File: src/rtl/axis_capture_mem.sv
// axis_capture_mem: multi-lane AXI-stream capture buffer (circular RAM, continuous or triggered one-shot).
// Latency: count/wr_ptr/frozen update 1 cycle after an accepted beat; rd_valid/rd_data READ_LATENCY cycles after rd_en.
// Backpressure: none; s_axis_tready is low only while rst is high. Beats in IDLE/FROZEN are accepted and dropped.
//
// Ports:
//   clk, rst                 clock, synchronous active-high reset
//   s_axis_tvalid/tready/tdata/tlast
//                            input stream, NUM_CHANNELS lanes of DATA_WIDTH, lane 0 in the LSBs
//   mode, arm, trig, post_count
//                            0 = rolling window, 1 = triggered; arm starts a capture, trig qualifies
//                            a beat, post_count sets how many beats follow the trigger beat
//   frozen, count, trig_index
//                            capture status; trig_index is the read index of the trigger beat
//   rd_en, rd_addr, rd_chan  read request, index relative to the oldest stored beat, lane select
//   rd_valid, rd_data        read response
module axis_capture_mem #(
  parameter int    NUM_CHANNELS   = 4,
  parameter int    DATA_WIDTH     = 16,
  parameter int    MEMORY_DEPTH   = 32,
  parameter string MEMORY_TYPE    = "distributed",
  parameter int    READ_LATENCY   = 1,
  parameter bit    CLEAR_ON_TLAST = 1'b1,
  localparam int   AW             = $clog2(MEMORY_DEPTH),
  localparam int   CW             = (NUM_CHANNELS > 1) ? $clog2(NUM_CHANNELS) : 1
) (
  input  logic                             clk,
  input  logic                             rst,
  input  logic                             s_axis_tvalid,
  output logic                             s_axis_tready,
  input  logic [NUM_CHANNELS*DATA_WIDTH-1:0] s_axis_tdata,
  input  logic                             s_axis_tlast,
  input  logic                             mode,
  input  logic                             arm,
  input  logic                             trig,
  input  logic [AW-1:0]                    post_count,
  output logic                             frozen,
  output logic [AW:0]                      count,
  output logic [AW-1:0]                    trig_index,
  input  logic                             rd_en,
  input  logic [AW-1:0]                    rd_addr,
  input  logic [CW-1:0]                    rd_chan,
  output logic                             rd_valid,
  output logic [DATA_WIDTH-1:0]            rd_data
);

  // Elaboration-time parameter legality checks.
  if ((MEMORY_DEPTH < 4) || ((MEMORY_DEPTH & (MEMORY_DEPTH - 1)) != 0)) begin : g_bad_depth
    $error("axis_capture_mem: MEMORY_DEPTH must be a power of two >= 4");
  end
  if ((READ_LATENCY != 1) && (READ_LATENCY != 2)) begin : g_bad_latency
    $error("axis_capture_mem: READ_LATENCY must be 1 or 2");
  end
  if (!((MEMORY_TYPE == "distributed") || (MEMORY_TYPE == "block") || (MEMORY_TYPE == "auto"))) begin : g_bad_type
    $error("axis_capture_mem: MEMORY_TYPE must be distributed, block or auto");
  end

  localparam int             BW      = NUM_CHANNELS * DATA_WIDTH;
  localparam logic [AW:0]    DEPTH_C = MEMORY_DEPTH[AW:0];
  localparam logic [AW:0]    CNT_ONE = {{AW{1'b0}}, 1'b1};
  localparam logic [AW-1:0]  AW_ONE  = {{(AW-1){1'b0}}, 1'b1};

  typedef enum logic [2:0] {
    ST_RUN,
    ST_IDLE,
    ST_ARMED,
    ST_POST,
    ST_FROZEN
  } state_t;

  // Capture control state
  state_t          state_q,      state_d;
  logic [AW-1:0]   wr_ptr_q,     wr_ptr_d;
  logic [AW:0]     count_q,      count_d;
  logic            sof_q,        sof_d;
  logic [AW-1:0]   post_rem_q,   post_rem_d;
  logic [AW-1:0]   post_len_q,   post_len_d;
  logic            frozen_q,     frozen_d;
  logic [AW-1:0]   trig_index_q, trig_index_d;

  // Read pipeline: stage 0 is the first register after the RAM read.
  logic [READ_LATENCY-1:0]                 rd_vld_q,  rd_vld_d;
  logic [READ_LATENCY-1:0][DATA_WIDTH-1:0] rd_pipe_q, rd_pipe_d;

  // Storage: asynchronous read feeding a register maps straight onto LUT RAM;
  // for block RAM the tool absorbs the stage-0 register into the primitive.
  logic [BW-1:0]   mem_q [MEMORY_DEPTH];
  logic            mem_we;
  logic [AW-1:0]   mem_waddr;

  logic            beat;
  logic            freeze;
  logic [AW:0]     count_inc;
  logic [AW-1:0]   rd_phys;
  logic [BW-1:0]   rd_word;
  logic [DATA_WIDTH-1:0] rd_lane;

  assign s_axis_tready = ~rst;
  assign beat          = s_axis_tvalid & s_axis_tready;
  assign count_inc     = (count_q == DEPTH_C) ? count_q : (count_q + CNT_ONE);

  // ---------------------------------------------------------------------------
  // Capture control
  // ---------------------------------------------------------------------------
  always_comb begin
    state_d      = state_q;
    wr_ptr_d     = wr_ptr_q;
    count_d      = count_q;
    sof_d        = sof_q;
    post_rem_d   = post_rem_q;
    post_len_d   = post_len_q;
    frozen_d     = frozen_q;
    trig_index_d = trig_index_q;
    mem_we       = 1'b0;
    mem_waddr    = wr_ptr_q;
    freeze       = 1'b0;

    unique case (state_q)
      ST_RUN: begin
        if (beat) begin
          mem_we = 1'b1;
          if (CLEAR_ON_TLAST && sof_q) begin
            // First beat of a new frame restarts the window at address 0, so the
            // previous frame stays intact until this point.
            mem_waddr = '0;
            wr_ptr_d  = AW_ONE;
            count_d   = CNT_ONE;
          end else begin
            wr_ptr_d  = wr_ptr_q + AW_ONE;
            count_d   = count_inc;
          end
          sof_d = CLEAR_ON_TLAST && s_axis_tlast;
        end
      end
      ST_ARMED: begin
        if (beat) begin
          mem_we   = 1'b1;
          wr_ptr_d = wr_ptr_q + AW_ONE;
          count_d  = count_inc;
          if (trig) begin
            if (post_rem_q == '0) begin
              freeze = 1'b1;
            end else begin
              state_d = ST_POST;
            end
          end
        end
      end
      ST_POST: begin
        if (beat) begin
          mem_we     = 1'b1;
          wr_ptr_d   = wr_ptr_q + AW_ONE;
          count_d    = count_inc;
          post_rem_d = post_rem_q - AW_ONE;
          if (post_rem_q == AW_ONE) begin
            freeze = 1'b1;
          end
        end
      end
      default: begin
        // IDLE / FROZEN: accepted beats are dropped.
      end
    endcase

    // Trigger position is derived from the final count: the trigger beat sits
    // post_len beats before the newest stored beat.
    if (freeze) begin
      state_d      = ST_FROZEN;
      frozen_d     = 1'b1;
      trig_index_d = count_d[AW-1:0] - AW_ONE - post_len_q;
    end

    // arm restarts the capture and takes priority over anything above; a beat
    // arriving in the same cycle becomes the first beat of the new capture.
    if (mode && (state_q != ST_RUN) && arm) begin
      state_d    = ST_ARMED;
      frozen_d   = 1'b0;
      post_rem_d = post_count;
      post_len_d = post_count;
      mem_we     = beat;
      mem_waddr  = '0;
      wr_ptr_d   = beat ? AW_ONE : '0;
      count_d    = beat ? CNT_ONE : '0;
    end

    // Mode switches override the state machine.
    if (!mode) begin
      if (state_q != ST_RUN) begin
        state_d  = ST_RUN;
        frozen_d = 1'b0;
      end
    end else if (state_q == ST_RUN) begin
      state_d = ST_IDLE;
    end
  end

  // ---------------------------------------------------------------------------
  // Read path
  // ---------------------------------------------------------------------------
  always_comb begin
    rd_phys = wr_ptr_q - count_q[AW-1:0] + rd_addr;
    rd_word = mem_q[rd_phys];
    rd_lane = '0;
    // Indices past the stored data or past the last lane read as zero.
    if ({1'b0, rd_addr} < count_q) begin
      for (int c = 0; c < NUM_CHANNELS; c++) begin
        if (rd_chan == c[CW-1:0]) begin
          rd_lane = rd_word[c*DATA_WIDTH +: DATA_WIDTH];
        end
      end
    end

    rd_vld_d     = rd_vld_q;
    rd_pipe_d    = rd_pipe_q;
    rd_vld_d[0]  = rd_en;
    rd_pipe_d[0] = rd_lane;
    for (int i = 1; i < READ_LATENCY; i++) begin
      rd_vld_d[i]  = rd_vld_q[i-1];
      rd_pipe_d[i] = rd_pipe_q[i-1];
    end
  end

  assign rd_valid   = rd_vld_q[READ_LATENCY-1];
  assign rd_data    = rd_pipe_q[READ_LATENCY-1];
  assign frozen     = frozen_q;
  assign count      = count_q;
  assign trig_index = trig_index_q;

  // ---------------------------------------------------------------------------
  // Registers
  // ---------------------------------------------------------------------------
  always_ff @(posedge clk) begin
    if (rst) begin
      state_q      <= mode ? ST_IDLE : ST_RUN;
      wr_ptr_q     <= '0;
      count_q      <= '0;
      sof_q        <= 1'b0;
      post_rem_q   <= '0;
      post_len_q   <= '0;
      frozen_q     <= 1'b0;
      trig_index_q <= '0;
      rd_vld_q     <= '0;
      rd_pipe_q    <= '0;
    end else begin
      state_q      <= state_d;
      wr_ptr_q     <= wr_ptr_d;
      count_q      <= count_d;
      sof_q        <= sof_d;
      post_rem_q   <= post_rem_d;
      post_len_q   <= post_len_d;
      frozen_q     <= frozen_d;
      trig_index_q <= trig_index_d;
      rd_vld_q     <= rd_vld_d;
      rd_pipe_q    <= rd_pipe_d;
    end
  end

  // RAM write; the read above samples the pre-edge contents (read-first).
  always_ff @(posedge clk) begin
    if (mem_we) begin
      mem_q[mem_waddr] <= s_axis_tdata;
    end
  end

endmodule

File: config.mk
export PLATFORM = asap7
export DESIGN_NAME = axis_capture_mem
export DESIGN_NICKNAME = d
export VERILOG_FILES = /design/src/rtl/axis_capture_mem.sv
export SDC_FILE = /design/constraint.sdc
export NUM_CORES = 2
export LEC_CHECK = 0
export ABC_AREA = 1
export BUFFER_PORTS_ARGS = -buffer_cell BUFx4_ASAP7_75t_R
export CAP_MARGIN = 5
export CORE_MARGIN = 1
export CORE_UTILIZATION = 40
export CORNER = TC
export CTS_CLUSTER_SIZE = 16
export DETAILED_ROUTE_END_ITERATION = 8
export PLACE_DENSITY = 0.66
export SLEW_MARGIN = 10
export SYNTH_ARGS = -nofsm -noshare
export SYNTH_HDL_FRONTEND = slang
export SYNTH_SLANG_ARGS = --single-unit
File: constraint.sdc
# times in ps, capacitances in fF
create_clock -name clk -period 800 [get_ports clk]
set_input_delay 40 -clock clk [delete_from_list [all_inputs] [get_ports clk]]
set_output_delay 40 -clock clk [all_outputs]
set_load 0.5 [all_outputs]
==> results by group <==
CTS
  – CTS tree: built
  – CTS resizes: 0
  – Skew-Pair Late Insertion Delay: 123 ps
  – CTS Buf Count: 153
  – Maximum clock path buffer count: 4
  – Worst-path clk slew: 14 ps
  – Root Driver: BUFx16f
  – Htree depth: 4
  – Clock Sinks: 2096
  – Post-CTS setup buffer count: 0

Synth
  – Synth Area per Inst: 0.122 um2
  – Main combinational cell family by area after synthesis: compound AO/OA/AOI/OAI gates
  – Synthesized Nets: 12800
  – Cells after synthesis: 12700
  – Async set or reset register ratio after synthesis: 0%
  – Synth warn: 1
  – Post-Syn Area: 0.00155 mm2
  – Complex-gate fraction of the synthesized area: 30.1%
  – Most used DFF post-synth: DFFHQNx1
  – Simple-gate portion of the synthesized area: 19.9%
  – XOR/XNOR share of the synthesized area: 0.145%
  – Post-synthesis sequential area ratio: 39.4%
  – FF+latch count, synth: 2096
  – Adder-cell share of the synthesized area: 0.105%
  – Synth unique cells: 41

Die
  – Die span in x: 64.2 um
  – Core Region: 0.00386 mm2
  – Starting utilization of the core area: 40.1%
  – Die height: 64.2 um
  – Ports: 114
  – Total Die Area: 0.00413 mm2
  – FP Rows: 230

STA
  – Minimum clock period: 738 ps
  – Final Skew: 13.8 ps
  – Final period util: 92.2%
  – Final worst slack: 62.0 ps
  – Setup TNS: 0 ps
  – Final hold viol count: 0
  – Slew Limit Fails: 0
  – # setup viols final: 0
  – Max Clk Rate: 1360 MHz
  – RSZ-0062 raised after global routing: no
  – Max-slew headroom: 10.1%
  – Tightest Pin Transition: 288 ps

Drt
  – WL M3: 18600 um
  – Vias post-DR: 105000
  – Drt drc: 0
  – Drt pass-1 iters: 4
  – DR iter-0 viols: 2009
  – WL M4: 3820 um
  – Number of nets still failing antenna checks after routing: 0
  – DRT M2 WL: 15800 um
  – WL/cell: 2.95 um
  – DR vias/cell: 8.00
  – Total wire length: 38800 um

Power
  – Post-layout power: 8.91 mW
  – Internal: 6.02 mW
  – Leakage power total: 1580 nW
  – Clock share of power: 34.3%
  – Largest vdd supply drop: 2560 uV
  – Comb pwr share: 28.9%
  – Switching pwr: 2.88 mW
  – Switch share: 32.4%
  – Flop pwr share: 36.8%
  – P per Cell Area: 5500 mW/mm2

Global routing
  – First-pass GRT wire length: 55900 um
  – All-Layer GR Usage: 11.0%
  – Pin count of the biggest net entering global routing: 129
  – Vias in the first global route: 89000
  – GRT Residual Overflow: 0

Critical path
  – Flop2flop setup slack: 62 ps
  – Crit path required time: 902 ps
  – Setup CP Type: flip-flop to flip-flop
  – Startpoint class of the critical path: flip-flop
  – Crit path DAT: 840 ps
  – Max Fanout on Critical Path: 31
  – FF-to-FF Start: wr_ptr_q[1]$_SDFFE_PP0P_
  – Nature of the critical path endpoint: flip-flop
  – R2r endpoint: rd_data[14]$_SDFF_PP0_
  – Register-to-Register Path Depth: 16

Final layout
  – Nets: 12600
  – Area grow syn2layout: 4.41%
  – Most frequent cells in the layout: DFFHQNx1 (2096), NAND2x1 (2028), INVx1 (1451)
  – # diodes: 0
  – Most common cell after layout, fill and taps aside: DFFHQNx1
  – Share of cells above drive strength 1: 18.8%

Placed design
  – Placed wire-length estimate: 23100 um
  – Placement Setup Slack: 113 ps
  – Port Buffers: 113
  – GPL Wtd Cong: 0.560

Worst hold path
  – Hold_sp: s_axis_tdata[47]
  – Hold Path Stages: 5
  – Hold path endpoint: mem_q[8][47]$_DFFE_PP_
  – Hold/Removal Path Class: input port to flip-flop

Job
  – Max_cap viols: 0

Outcome
  – Status: complete, no violations
synthesized netlist by cell type, types with 4 or more instances:
cell type,number,area [um2]
OAI22x1,4,0.583
BUFx5,25,2.92
BUFx6f,49,7.14
BUFx4,32,3.27
NOR2x1,1422,124
AOI22x1,4,0.583
OAI21x1,589,68.7
FAx1,8,1.63
BUFx12f,30,7.87
INVx1,1454,63.6
AOI21x1,1219,142
BUFx2,672,49.0
XOR2x2,12,1.92
NAND2x1,2028,177
AND3x1,22,1.92
AO21x2,228,23.3
AO22x1,4,0.525
NAND2x2,9,1.31
AND2x2,17,1.49
BUFx4f,30,3.50
OA21x2,1152,118
DFFHQNx1,2096,611
AO21x1,1267,111
OA211x2,7,0.816
BUFx3,254,22.2
how the worst max path moves through the flow:
stage	endpoint	slack, ps	from
after global placement	rd_data[14]$_SDFF_PP0_	112	wr_ptr_q[1]$_SDFFE_PP0P_
after global routing	rd_data[14]$_SDFF_PP0_	40	wr_ptr_q[1]$_SDFFE_PP0P_
final	rd_data[14]$_SDFF_PP0_	62	wr_ptr_q[1]$_SDFFE_PP0P_
after detailed placement	rd_data[14]$_SDFF_PP0_	113	wr_ptr_q[1]$_SDFFE_PP0P_
after CTS	rd_data[14]$_SDFF_PP0_	102	wr_ptr_q[1]$_SDFFE_PP0P_
after floorplan	rd_data[9]$_SDFF_PP0_	302	wr_ptr_q[1]$_SDFFE_PP0P_
area by class of cell:
class	instances	area (um2)
Sequential cell	2096	611
Tap cell	692	20.2
Multi-Input combinational cell	8019	779
Timing Repair Buffer	734	75.4
Clock inverter	7	1.62
Inverter	1456	63.9
Clock buffer	158	66.8
Fill cell	18800	2250
kinds of logic (layout without fill, tap and decap cells):
group | after synthesis | in the layout
buffers and inverters | 2548 | 2355
XOR/XNOR | 14 | 14
AO/OA/AOI/OAI | 4482 | 4482
adder cells (fa/ha/maj) | 8 | 8
AND/OR/NAND/NOR | 3515 | 3515
flip-flops | 2096 | 2096
critical path, cell delays in order (launching register included):
cell and delay [ps]:
DFFHQNx1 60, INVx1 29, FAx1 63, INVx1 22, FAx1 41, FAx1 57
BUFx10 39, INVx4 68, BUFx6f 50, BUFx10 36, AOI21x1 33, AOI21x1 17
AOI21x1 18, NAND2x1 14, AOI21x1 21, NOR2x1 41, AOI21x1 19
what timing repair did:
item | CTS | global route
hold endpoints to repair | 889 | 0
hold buffers | 291 | 0
endpoints found under the setup margin | 0 | 0
stage by stage:
stage          cells  area [um2]  utilization [%]  hold WS, ps
2_1_floorplan  12700        1550                -         43.1
3_3_place_gp   12700        1530             39.5         53.0
3_5_place_dp   12700        1530             39.5         52.9
4_1_cts        13200        1620             41.8        0.465
5_1_grt        13200        1620             41.9         12.9
6_report       13200        1620             41.9         19.7
routing by layer:
| metal | vias to the layer above | GRT usage, % | part of all wire [%] |
|---|---|---|---|
| M7 | - | 0 | 0 |
| M6 | 0 | 0 | 0.0052 |
| M5 | 2 | 1.14 | 1.5 |
| M4 | 420 | 1.84 | 9.8 |
| M3 | 5525 | 22.4 | 48 |
| M2 | 59700 | 28.0 | 41 |
| M1 | 39600 | - | - |
state kept, by name, indices dropped and copies added (netlist names), 3 cells and up:
name and count:
mem_q 2048, rd_data 16, count 6, post_len_q 5, post_rem_q 5, trig_index 5, wr_ptr_q 5, state_q 3
power groups by stage:
stage / combinational (mW) / sequential [mW] / clock (mW)
floorplan: 2.19 / 3.37 / 0
global placement: 2.52 / 3.37 / 0
detailed placement: 2.52 / 3.37 / 0
CTS: 2.55 / 3.28 / 3.06
global route: 2.68 / 3.28 / 3.16
finish: 2.57 / 3.28 / 3.06
(Power assumes the default switching activity.)
